**config.mk**
```make
export PLATFORM = ihp-sg13g2
export DESIGN_NAME = counter_ud_mode
export DESIGN_NICKNAME = d
export VERILOG_FILES = /design/src/rtl/counter_ud_mode.sv
export SDC_FILE = /design/constraint.sdc
export NUM_CORES = 1
export LEC_CHECK = 0
export BUFFER_PORTS_ARGS = -buffer_cell sg13g2_buf_2
export CAP_MARGIN = 20
export CORE_MARGIN = 24
export CORE_UTILIZATION = 45
export CTS_CLUSTER_DIAMETER = 200
export DETAILED_ROUTE_END_ITERATION = 12
export SKIP_CTS_REPAIR_TIMING = 1
export SYNTH_ARGS = -nofsm -noshare
export SYNTH_HDL_FRONTEND = slang
export SYNTH_SLANG_ARGS = --single-unit
```
**constraint.sdc**
```tcl
create_clock -name clk -period 3.91 [get_ports clk]
set_input_delay 0.1955 -clock clk [delete_from_list [all_inputs] [get_ports clk]]
set_output_delay 0.1955 -clock clk [all_outputs]
set_load 0.01 [all_outputs]
```
**src/rtl/counter_ud_mode.sv**
```systemverilog
// Up/down event counter with run-time limit, programmable step and
// wrap / saturate / one-shot terminal behaviour with separate crossing pulses.
module counter_ud_mode #(
    parameter int          WIDTH   = 4,
    parameter int          STEP_W  = 2,
    parameter int unsigned RST_VAL = 0
) (
    input  logic              clk,
    input  logic              rstn,
    input  logic              en,
    input  logic              clr,
    input  logic              load_en,
    input  logic [WIDTH-1:0]  load,
    input  logic              down,
    input  logic [STEP_W-1:0] step,
    input  logic [WIDTH-1:0]  limit,
    input  logic [1:0]        mode,
    output logic [WIDTH-1:0]  count,
    output logic              rollover,
    output logic              underflow,
    output logic              at_limit,
    output logic              at_zero,
    output logic              halted
);

    localparam logic [WIDTH-1:0] RST_C = RST_VAL[WIDTH-1:0];

    typedef enum logic {
        ST_RUN  = 1'b0,
        ST_HALT = 1'b1
    } state_t;

    state_t           r_state;
    state_t           w_state_nxt;
    logic [WIDTH-1:0] r_count;
    logic [WIDTH-1:0] w_count_nxt;
    logic             r_rollover;
    logic             r_underflow;
    logic             w_ro_nxt;
    logic             w_uf_nxt;

    // Arithmetic is one bit wider so limit+1 and count+step never alias.
    logic [WIDTH:0]   w_lim_x;
    logic [WIDTH:0]   w_lim1;
    logic [WIDTH:0]   w_step_x;
    logic [WIDTH:0]   w_s;
    logic [WIDTH:0]   w_up;
    logic [WIDTH-1:0] w_dn;
    logic [WIDTH-1:0] w_wrap_up;
    logic [WIDTH-1:0] w_wrap_dn;
    logic [WIDTH-1:0] w_load_clip;

    always_comb begin
        w_lim_x     = {1'b0, limit};
        w_lim1      = w_lim_x + 1'b1;
        w_step_x    = {{(WIDTH + 1 - STEP_W){1'b0}}, step};
        w_s         = (w_step_x > w_lim1) ? w_lim1 : w_step_x;
        w_up        = {1'b0, r_count} + w_s;
        // The true results of these fit in WIDTH bits, so modular math is exact.
        w_dn        = r_count - w_s[WIDTH-1:0];
        w_wrap_up   = w_up[WIDTH-1:0] - w_lim1[WIDTH-1:0];
        w_wrap_dn   = r_count + w_lim1[WIDTH-1:0] - w_s[WIDTH-1:0];
        w_load_clip = (load > limit) ? limit : load;
    end

    always_comb begin
        w_state_nxt = r_state;
        w_count_nxt = r_count;
        w_ro_nxt    = 1'b0;
        w_uf_nxt    = 1'b0;
        if (clr) begin
            w_count_nxt = RST_C;
            w_state_nxt = ST_RUN;
        end else if (load_en) begin
            w_count_nxt = w_load_clip;
            w_state_nxt = ST_RUN;
        end else if (en && (r_state == ST_RUN)) begin
            if (w_s == '0) begin
                w_count_nxt = r_count;
            end else if (r_count > limit) begin
                w_count_nxt = limit;
            end else if (!down) begin
                if (w_up <= w_lim_x) begin
                    w_count_nxt = w_up[WIDTH-1:0];
                end else begin
                    w_ro_nxt = 1'b1;
                    case (mode)
                        2'b01:   w_count_nxt = limit;
                        2'b10: begin
                            w_count_nxt = limit;
                            w_state_nxt = ST_HALT;
                        end
                        default: w_count_nxt = w_wrap_up;
                    endcase
                end
            end else begin
                if (w_s <= {1'b0, r_count}) begin
                    w_count_nxt = w_dn;
                end else begin
                    w_uf_nxt = 1'b1;
                    case (mode)
                        2'b01:   w_count_nxt = '0;
                        2'b10: begin
                            w_count_nxt = '0;
                            w_state_nxt = ST_HALT;
                        end
                        default: w_count_nxt = w_wrap_dn;
                    endcase
                end
            end
        end
    end

    always_ff @(posedge clk or negedge rstn) begin
        if (!rstn) begin
            r_state     <= ST_RUN;
            r_count     <= RST_C;
            r_rollover  <= 1'b0;
            r_underflow <= 1'b0;
        end else begin
            r_state     <= w_state_nxt;
            r_count     <= w_count_nxt;
            r_rollover  <= w_ro_nxt;
            r_underflow <= w_uf_nxt;
        end
    end

    assign count     = r_count;
    assign rollover  = r_rollover;
    assign underflow = r_underflow;
    assign at_limit  = (r_count == limit);
    assign at_zero   = (r_count == '0);
    assign halted    = (r_state == ST_HALT);

endmodule

```
**ihp-sg13g2_excerpts/config.mk**
```make
# Some lines of ihp-sg13g2/config.mk
# The design's config.mk overrides what is set with ?=.
export DONT_USE_CELLS += \
sg13g2_lgcp_1 \
sg13g2_sighold \
sg13g2_slgcp_1 \
sg13g2_dfrbp_2
export IO_PLACER_V ?= Metal2
export IO_PLACER_H ?= Metal3
export CORE_MARGIN ?= 17.5
export PLACE_DENSITY ?= 0.65
export MIN_ROUTING_LAYER    ?= Metal2
export MAX_ROUTING_LAYER    ?= Metal5
```
**ihp-sg13g2_excerpts/tech.lef**
```lef
# Some lines of ihp-sg13g2/lef/sg13g2_tech.lef
LAYER Metal1
  TYPE ROUTING ;
  DIRECTION HORIZONTAL ;
  PITCH 0.42 ;
  WIDTH 0.16 ;
END Metal1
LAYER Metal2
  TYPE ROUTING ;
  DIRECTION VERTICAL ;
  PITCH 0.48 ;
  WIDTH 0.20 ;
END Metal2
LAYER Metal3
  TYPE ROUTING ;
  DIRECTION HORIZONTAL ;
  PITCH 0.42 ;
  WIDTH 0.20 ;
END Metal3
LAYER Metal4
  TYPE ROUTING ;
  DIRECTION VERTICAL ;
  PITCH 0.48 ;
  WIDTH 0.20 ;
END Metal4
LAYER Metal5
  TYPE ROUTING ;
  DIRECTION HORIZONTAL ;
  PITCH 0.42 ;
  WIDTH 0.20 ;
END Metal5
# Some lines of ihp-sg13g2/lef/sg13g2_stdcell.lef
SITE CoreSite
  CLASS CORE ;
  SIZE 0.48 BY 3.78 ;
END CoreSite
```
**ihp-sg13g2_excerpts/setRC.tcl**
```tcl
# Some lines of ihp-sg13g2/setRC.tcl
# kohm/um and pF/um, for estimates until the routed wires are extracted.
set_layer_rc -layer Metal2 -resistance 2.53519E-03 -capacitance 1.69121E-04
set_layer_rc -layer Metal3 -resistance 1.54329E-03 -capacitance 1.82832E-04
set_layer_rc -layer Metal4 -resistance 6.31424E-04 -capacitance 1.66454E-04
set_layer_rc -layer Metal5 -resistance 6.84051E-04 -capacitance 8.57431E-05
set_wire_rc -signal -resistance 2.07259E-03 -capacitance 1.73072E-04
set_wire_rc -clock -resistance 2.48603E-03 -capacitance 1.44812E-04
```
**ihp-sg13g2_excerpts/cells.lib**
```liberty
/* Excerpt of the cell library that the flow read, with its values unchanged. It holds, for a
   selection of cell families, the type with the most instances after synthesis of run 1. It also
   covers part of the worst setup path after layout of run 1. Delay tables are given for some arcs
   of that path. Other cells, attributes and tables are omitted. */
/* ihp-sg13g2/lib/sg13g2_stdcell_typ_1p20V_25C.lib */
library (sg13g2_stdcell_typ_1p20V_25C) {
  delay_model : table_lookup;
  capacitive_load_unit (1,pf);
  leakage_power_unit : "1pW";
  time_unit : "1ns";
  voltage_unit : "1V";
  nom_temperature : 25;
  nom_voltage : 1.2;
  operating_conditions (sg13g2_stdcell_typ_1p20V_25C) {
    process : 1;
    temperature : 25;
    voltage : 1.2;
  }
  lu_table_template (TIMING_DELAY_7x7ds1) {
    variable_1 : input_net_transition;
    variable_2 : total_output_net_capacitance;
  }
  cell (sg13g2_a21oi_1) {
    area : 9.072;
    cell_leakage_power : 114.477;
    pin (Y) {
      direction : "output";
      function : "!((A1*A2)+B1)";
      max_capacitance : 0.3;
    }
    pin (A1) {
      direction : "input";
      capacitance : 0.00301392;
      rise_capacitance : 0.00298592;
      fall_capacitance : 0.00304192;
    }
    pin (A2) {
      direction : "input";
      capacitance : 0.00304949;
      rise_capacitance : 0.00309582;
      fall_capacitance : 0.00300316;
    }
    pin (B1) {
      direction : "input";
      capacitance : 0.00287829;
      rise_capacitance : 0.0029488;
      fall_capacitance : 0.00280779;
    }
  }
  cell (sg13g2_and2_1) {
    area : 9.072;
    pin (X) {
      direction : "output";
      function : "(A*B)";
      max_capacitance : 0.3;
      timing () {
        related_pin : "B";
        timing_sense : positive_unate;
        timing_type : combinational;
        cell_rise (TIMING_DELAY_7x7ds1) {
          index_1 ("0.0186, 0.0966, 0.174, 0.3294, 0.6408, 1.263, 2.5074");
          index_2 ("0.001, 0.0234, 0.039, 0.0648, 0.108, 0.18, 0.3");
          values ( \
            "0.0708644, 0.139707, 0.183297, 0.254913, 0.374553, 0.573992, 0.906072", \
            "0.101782, 0.171414, 0.21506, 0.286705, 0.406499, 0.60576, 0.938076", \
            "0.12286, 0.19369, 0.237393, 0.309169, 0.428788, 0.628273, 0.960245", \
            "0.153264, 0.226618, 0.270243, 0.341977, 0.461873, 0.661303, 0.993491", \
            "0.194895, 0.275986, 0.319144, 0.390797, 0.510158, 0.709518, 1.04161", \
            "0.249501, 0.343695, 0.388548, 0.460117, 0.57928, 0.778562, 1.11102", \
            "0.321032, 0.436225, 0.485923, 0.559083, 0.679413, 0.879465, 1.2122" \
          );
        }
      }
    }
    pin (A) {
      direction : "input";
      capacitance : 0.00254256;
      rise_capacitance : 0.00254437;
      fall_capacitance : 0.00254074;
    }
    pin (B) {
      direction : "input";
      capacitance : 0.00253612;
      rise_capacitance : 0.0025895;
      fall_capacitance : 0.00248274;
    }
  }
  cell (sg13g2_buf_1) {
    area : 7.2576;
    cell_leakage_power : 110.317;
    pin (X) {
      direction : "output";
      function : "A";
      max_capacitance : 0.3;
    }
    pin (A) {
      direction : "input";
      capacitance : 0.00226339;
      rise_capacitance : 0.00229273;
      fall_capacitance : 0.00223405;
    }
  }
  cell (sg13g2_buf_2) {
    area : 9.072;
    pin (X) {
      direction : "output";
      function : "A";
      max_capacitance : 0.6;
      timing () {
        related_pin : "A";
        timing_sense : positive_unate;
        timing_type : combinational;
        cell_fall (TIMING_DELAY_7x7ds1) {
          index_1 ("0.0186, 0.0966, 0.174, 0.3294, 0.6408, 1.263, 2.5074");
          index_2 ("0.001, 0.0468, 0.078, 0.1296, 0.216, 0.36, 0.6");
          values ( \
            "0.0610477, 0.122568, 0.157706, 0.215185, 0.311077, 0.470558, 0.736255", \
            "0.0973287, 0.160149, 0.195372, 0.252816, 0.348678, 0.508213, 0.773823", \
            "0.121182, 0.185907, 0.221283, 0.278717, 0.374545, 0.533945, 0.799671", \
            "0.154834, 0.224317, 0.259635, 0.317004, 0.4127, 0.572011, 0.837483", \
            "0.200369, 0.278554, 0.314848, 0.371552, 0.466412, 0.625818, 0.890958", \
            "0.25536, 0.348347, 0.386094, 0.442896, 0.537948, 0.696205, 0.961124", \
            "0.323575, 0.436744, 0.478766, 0.539276, 0.635419, 0.794093, 1.05872" \
          );
        }
      }
    }
    pin (A) {
      direction : "input";
      capacitance : 0.00261926;
      rise_capacitance : 0.002663;
      fall_capacitance : 0.00257552;
    }
  }
  cell (sg13g2_nand2_1) {
    area : 7.2576;
    cell_leakage_power : 81.2456;
    pin (Y) {
      direction : "output";
      function : "!(A*B)";
      max_capacitance : 0.3;
    }
    pin (A) {
      direction : "input";
      capacitance : 0.00288593;
      rise_capacitance : 0.00292764;
      fall_capacitance : 0.00284422;
    }
    pin (B) {
      direction : "input";
      capacitance : 0.00297812;
      rise_capacitance : 0.00309603;
      fall_capacitance : 0.0028602;
    }
  }
  cell (sg13g2_nor2_1) {
    area : 7.2576;
    cell_leakage_power : 82.9235;
    pin (Y) {
      direction : "output";
      function : "!(A+B)";
      max_capacitance : 0.3;
    }
    pin (A) {
      direction : "input";
      capacitance : 0.00304068;
      rise_capacitance : 0.00301218;
      fall_capacitance : 0.00306918;
    }
    pin (B) {
      direction : "input";
      capacitance : 0.00291906;
      rise_capacitance : 0.00299277;
      fall_capacitance : 0.00284534;
    }
  }
  cell (sg13g2_o21ai_1) {
    area : 9.072;
    cell_leakage_power : 126.64;
    pin (Y) {
      direction : "output";
      function : "!((A1+A2)*B1)";
      max_capacitance : 0.3;
    }
    pin (A1) {
      direction : "input";
      capacitance : 0.00337155;
      rise_capacitance : 0.00346418;
      fall_capacitance : 0.00327892;
    }
    pin (A2) {
      direction : "input";
      capacitance : 0.0033406;
      rise_capacitance : 0.00352754;
      fall_capacitance : 0.00315366;
    }
    pin (B1) {
      direction : "input";
      capacitance : 0.00320963;
      rise_capacitance : 0.00329962;
      fall_capacitance : 0.00311964;
    }
  }
}
```
# Use of the excerpt's cells after synthesis of run 1
[synth_cells_by_type]
columns = ["cell", "count", "area_um2"]
rows = [
  ["o21ai_1", 29, 263.1],
  ["nor2_1", 25, 181.4],
  ["nand2_1", 24, 174.2],
  ["a21oi_1", 19, 172.4],
  ["buf_1", 16, 116.1],
  ["and2_1", 5, 45.4],
  ["buf_2", 2, 18.1],
  ["other types (23)", 145, 1870.3],
  ["all cells", 265, 2841.0],
]

# Worst setup path after layout of run 1, arc by arc
# Loads are pin plus wire capacitance. Wire resistance can move a delay away from a plain table lookup.
[layout_path_start]
path_kind = "input to register"
input_arrival_ns = 0.1955
[layout_arcs]
columns = ["cell", "pins", "edges", "wire_delay_in_ns", "in_slew_ns", "fanout", "load_cap_pF", "cell_delay_ns", "t_out_ns"]
rows = [
  ["buf_2", "A -> X", "fall -> fall", 0.0000, 0.0001, 3, 0.0135, 0.0690, 0.2646],
  ["buf_1", "A -> X", "fall -> fall", 0.0002, 0.0322, 8, 0.0468, 0.1653, 0.4300],
  ["buf_1", "A -> X", "fall -> fall", 0.0007, 0.1492, 8, 0.0287, 0.1685, 0.5992],
  ["or4_1", "A -> X", "fall -> fall", 0.0002, 0.0957, 5, 0.0198, 0.2849, 0.8843],
  ["a22oi_1", "A1 -> Y", "fall -> rise", 0.0001, 0.0994, 7, 0.0302, 0.2593, 1.1437],
  ["nand2b_1", "B -> Y", "rise -> fall", 0.0001, 0.2805, 1, 0.0044, 0.1104, 1.2542],
  ["a221oi_1", "A1 -> Y", "fall -> rise", 0.0000, 0.0686, 5, 0.0296, 0.3816, 1.6359],
  ["and2_1", "B -> X", "rise -> rise", 0.0010, 0.4206, 1, 0.0060, 0.1823, 1.8191],
  ["a221oi_1", "A1 -> Y", "rise -> fall", 0.0001, 0.0465, 1, 0.0047, 0.0813, 1.9004],
  ["a221oi_1", "A1 -> Y", "fall -> rise", 0.0000, 0.0872, 1, 0.0026, 0.1466, 2.0471],
]
[layout_path_end]
arrival_ns = 2.0471
required_time_ns = 3.9414
slack_ns = 1.8943

==> flow_metrics.env, run 1 <==
export IMPL_rows=20
export IMPL_cts_tree="done"
export IMPL_hold_path_class="input port to register"
export IMPL_drt_first_pass_iters=4
export IMPL_drv_slew=0
export IMPL_metal2_length_mm=3.508
export IMPL_cp_arrival_ns=2.05
export IMPL_maxCapViolations=0
export IMPL_grt_pass1_wl_mm=11.65
export IMPL_ys_warn_count=1
export IMPL_ios=27
export IMPL_syn_nets=283
export IMPL_cp_start_kind="input port"
export IMPL_cts_sinks=7
export IMPL_coreArea_sq_um=5988
export IMPL_initial_core_util=0.4745
export IMPL_mappedNetlistArea_sq_um=2841
export IMPL_syn_inst=265
export IMPL_root_buffer="buf_4"
export IMPL_cp_required_ns=3.94
export IMPL_slew_limit_headroom=0.8323
export IMPL_syn2layout_area_growth_pct=9.579
export IMPL_crit_fanout=8
export IMPL_crit_type="input port to register"
export IMPL_nNetsFinal=316
export IMPL_layout_common_cells="o21ai_1, buf_2, nor2_1, nand2_1, buf_1"
export IMPL_die_y_um=127.5
export IMPL_grt_pass1_vias=1914
export IMPL_outcome="finished, final reports clean"
export IMPL_timing_final_crit_period_ns=2.016
export IMPL_max_stage_delay_ns=0.38
export IMPL_setup_tns_ns=0
export IMPL_vias=2038
export IMPL_final_cell_area_sq_um=3114
export IMPL_antenna_cells=0
export IMPL_crit_top_cell="a221oi_1"
export IMPL_max_slew_worst_pin_slew_ns=0.4206
export IMPL_routed_wl_mm=7.415
export IMPL_layout_drive_gt1_share=0.1010
export IMPL_clk_pin_slew_ns=0.04
export IMPL_wl_per_cell_um=24.97
export IMPL_synth_distinct_cells=30
export IMPL_dieArea_sq_um=16250
export IMPL_place_congestion=0.4894
export IMPL_io_buffer_count=26
export IMPL_ys_seq_area_frac=0.1207
export IMPL_clockBufferDepth=2
export IMPL_synth_area_leaders="dfrbpq_1, o21ai_1, a221oi_1"
export IMPL_crit_path_end_kind="register"
export IMPL_p_leak_uw=0.1898
export IMPL_hold_viol_final=0
export IMPL_fmax_mhz=496.1
export IMPL_syn_avg_cell_area_sq_um=10.72
export IMPL_grt_antenna_before_repair=0
export IMPL_route_antenna_remaining_nets=0
export IMPL_ir_drop_mv=1.050
export IMPL_synth_main_ff_cell="dfrbpq_1"
export IMPL_clk_latency_ns=0.17
export IMPL_critical_path_slowest_cell="a221oi_1"
export IMPL_overflow=0
export IMPL_rsz0062_at_grt="false"
export IMPL_cts_max_level=1
export IMPL_metal3_length_mm=3.457
export IMPL_route_metal4_wl_um=438
export IMPL_power_density_nw_per_um2=106.1
export IMPL_post_route_period_util=0.5155
export IMPL_synth_top_area_share=0.1207
export IMPL_drv_fanout=0
export IMPL_ys_ff_latch=7
export IMPL_setup_viol=0
export IMPL_synth_largest_area_cell="dfrbpq_1"
export IMPL_grt_start_max_net_pins=9
export IMPL_viasPerCell=6.862
export IMPL_drc=0
export IMPL_dp_hpwl_mm=6.031
export IMPL_dpl_cell_area_sq_um=3065
export IMPL_crit_chain="buf_2 > buf_1 > buf_1 > or4_1 > a22oi_1 > nand2b_1 > a221oi_1 > and2_1 > a221oi_1 > a221oi_1"
export IMPL_final_common_cell="o21ai_1"
export IMPL_fin_worst_skew_ns=0.007993
export IMPL_first_iter_violations=126
export IMPL_track_usage=0.06290
export IMPL_die_x_um=127.5
export IMPL_tapCellCount=0
export IMPL_cts_buffers=3
critical path, delay by kind of cell:
family	cells	cell delay, ns
AOI/OAI and AO/OA	4	0.87
buffers and inverters	3	0.41
and+or+nand+nor	3	0.57
state kept, by name, indices dropped and copies added (netlist names):
register / cells
count: 4
underflow: 1
halted: 1
rollover: 1
logic make-up (layout without fill, tap and decap cells):
| kind of cell | count (synthesis) | count (layout) | synth area share |
|---|---|---|---|
| flops | 7 | 7 | 0.1207 |
| mux | 4 | 4 | 0.02555 |
| simple gates | 126 | 126 | 0.3992 |
| xor+xnor | 15 | 15 | 0.07664 |
| buf+inv | 36 | 68 | 0.09133 |
| compound gates | 77 | 77 | 0.2866 |
metrics by stage:
step / cells / total power (uW) / utilization / hold slack (ns) / setup WS, ns
global placement: 293 / 278.6 / 0.5118 / 0.3054 / 1.819
floorplan: 265 / 233.1 / - / 0.2513 / 2.312
CTS: 297 / 327.9 / 0.5200 / 0.1718 / 1.924
finish: 297 / 330.3 / 0.5200 / 0.1740 / 1.894
global route: 297 / 352.2 / 0.5200 / 0.1726 / 1.759
detailed placement: 293 / 279.0 / 0.5118 / 0.3086 / 1.757
Yosys cell counts, drive strengths merged, types with 9 or more instances:
| library cell | instances |
|---|---|
| o21ai | 29 |
| nor2 | 25 |
| nand2 | 24 |
| buf | 20 |
| a21oi | 19 |
| inv | 16 |
| a221oi | 15 |
| nand2b | 14 |
| xnor2 | 12 |
| nor2b | 11 |
| a22oi | 9 |
worst paths after layout:
path	startpoint	to	slack (ns)	cells after the start
max in group asynchronous	rstn	count[3]	3.61	1
hold reg to reg	halted	halted	0.31	2
setup reg to reg	count[1]	count[0]	1.95	9
setup / recovery	limit[2]	count[0]	1.89	10
min in group asynchronous	rstn	underflow	0.27	1
hold / removal	clr	count[0]	0.17	2
layout make-up:
class	instances	area, sq um
inverters	16	87.09
repair buffers	48	395.5
clock inverters	1	5.443
clock buffers	3	43.55
fillers	376	2874
multi-input cells	222	2239
flip-flops and latches	7	342.9
per-layer routing:
metal	share of wire	global-route usage
Metal5	0.0015	0
Metal4	0.059	0.001746
Metal3	0.47	0.1010
Metal2	0.47	0.1551
report_power, final:
group          switching [uW]  internal [uW]
clock network            19.8           28.8
registers                5.03            103
logic                     102           71.0
total                     127            203
(Power assumes the default switching activity.)
==> run 2, diff against run 1 <==
Clock period 3.91 ns to 2.1 ns, I/O delays scaled along.
==> flow_metrics.env, run 2 (same netlist as run 1, synthesis figures left out) <==
export IMPL_outcome="finished, final reports clean"
export IMPL_route_antenna_remaining_nets=0
export IMPL_initial_core_util=0.4745
export IMPL_grt_start_max_net_pins=9
export IMPL_p_leak_uw=0.1868
export IMPL_die_x_um=127.5
export IMPL_wl_per_cell_um=23.71
export IMPL_drv_slew=0
export IMPL_track_usage=0.06100
export IMPL_cts_max_level=1
export IMPL_drt_first_pass_iters=4
export IMPL_dp_hpwl_mm=5.831
export IMPL_antenna_cells=0
export IMPL_syn2layout_area_growth_pct=9.834
export IMPL_crit_path_end_kind="register"
export IMPL_cp_start_kind="register"
export IMPL_maxCapViolations=0
export IMPL_nFillCells=388
export IMPL_post_route_period_util=0.8969
export IMPL_max_slew_worst_pin_slew_ns=0.3675
export IMPL_io_buffer_count=26
export IMPL_timing_final_crit_period_ns=1.884
export IMPL_place_congestion=0.4985
export IMPL_vias=1942
export IMPL_root_buffer="buf_4"
export IMPL_cts_buffers=3
export IMPL_final_common_cell="o21ai_1"
export IMPL_dieArea_sq_um=16250
export IMPL_clk_latency_ns=0.16
export IMPL_overflow=0
export IMPL_postLayoutCoreUtil=0.5212
export IMPL_tapCellCount=0
export IMPL_clk_pin_slew_ns=0.04
export IMPL_slew_limit_headroom=0.8534
export IMPL_nNetsFinal=317
export IMPL_first_iter_violations=149
export IMPL_fmax_mhz=530.9
export IMPL_layout_common_cells="o21ai_1, buf_2, nor2_1, nand2_1, buf_1"
export IMPL_grt_antenna_before_repair=0
export IMPL_drv_fanout=0
export IMPL_grt_pass1_wl_mm=11.55
export IMPL_cts_sinks=7
export IMPL_ios=27
export IMPL_crit_fanout=8
export IMPL_rsz0062_at_grt="false"
export IMPL_coreArea_sq_um=5988
export IMPL_viasPerCell=6.517
export IMPL_setup_tns_ns=0
export IMPL_grt_pass1_vias=1951
export IMPL_crit_type="register to register"
export IMPL_setup_viol=0
export IMPL_cp_required_ns=2.14
export IMPL_cp_arrival_ns=1.93
export IMPL_final_cell_count_no_fill=298
export IMPL_rows=20
export IMPL_ir_drop_mv=1.524
export IMPL_power_density_nw_per_um2=195.1
export IMPL_layout_drive_gt1_share=0.1007
export IMPL_cts_tree="done"
export IMPL_clockBufferDepth=2
export IMPL_hold_path_class="input port to register"
export IMPL_drc=0
export IMPL_die_y_um=127.5
export IMPL_fin_worst_skew_ns=0.003881
export IMPL_largest_register_ffs=4
export IMPL_routed_wl_mm=7.066
export IMPL_hold_viol_final=0
export IMPL_dp_cells=294
-- run 2: cell count changes in the layout (fill, tap and decap cells not counted) --
cell / change
buf_1: +1
-- run 2: worst max-delay path: stages, from the launching register on --
cell,delay [ns]
dfrbpq_1,0.23
buf_1,0.15
and2_1,0.21
a22oi_1,0.11
nand2b_1,0.16
and3_1,0.16
a221oi_1,0.33
a21oi_1,0.13
a221oi_1,0.21
o21ai_1,0.09
-- run 2: final timing paths --
path / start / endpoint / slack, ns / cells past startpoint
setup / recovery: count[1] / count[1] / 0.22 / 9
min in group asynchronous: rstn / underflow / 0.19 / 1
max in group asynchronous: rstn / count[3] / 1.89 / 1
setup reg to reg: count[1] / count[1] / 0.22 / 9
hold reg to reg: halted / halted / 0.31 / 2
hold / removal: clr / count[0] / 0.09 / 2
-- run 2: layout make-up --
type                       count  area [sq um]  area share
multi-input combinational    222          2239      0.7174
timing repair buffer          49         402.8      0.1291
sequential                     7         342.9      0.1099
inverter                      16         87.09     0.02791
clock buffer                   3         43.55     0.01395
clock inverter                 1         5.443    0.001744
-- run 2: metrics by stage --
stage / cell area [sq um] / total power, uW / setup WS [ns] / hold slack (ns)
2_1_floorplan: 2841 / 434.0 / 0.5532 / 0.1608
3_3_place_gp: 3072 / 519.2 / 0.1985 / 0.2593
4_1_cts: 3121 / 604.6 / 0.2644 / 0.08638
3_5_place_dp: 3072 / 517.8 / 0.2541 / 0.2594
6_report: 3121 / 608.9 / 0.2164 / 0.09158
5_1_grt: 3121 / 653.0 / 0.09736 / 0.08896
-- run 2: power breakdown --
group / total [uW] / internal, uW / switching (uW)
sequential: 202 / 192 / 9.87
combinational: 321 / 133 / 188
clock: 86.2 / 53.6 / 32.5
-- run 2: per-layer routing --
metal / GRT usage / share of wire / routed length (um) / vias up
Metal1: - / - / - / 1013
Metal2: 0.1458 / 0.50 / 3502 / 860
Metal3: 0.1027 / 0.46 / 3217 / 67
Metal4: 0 / 0.046 / 322 / 2
Metal5: 0 / 0.0034 / 24 / -
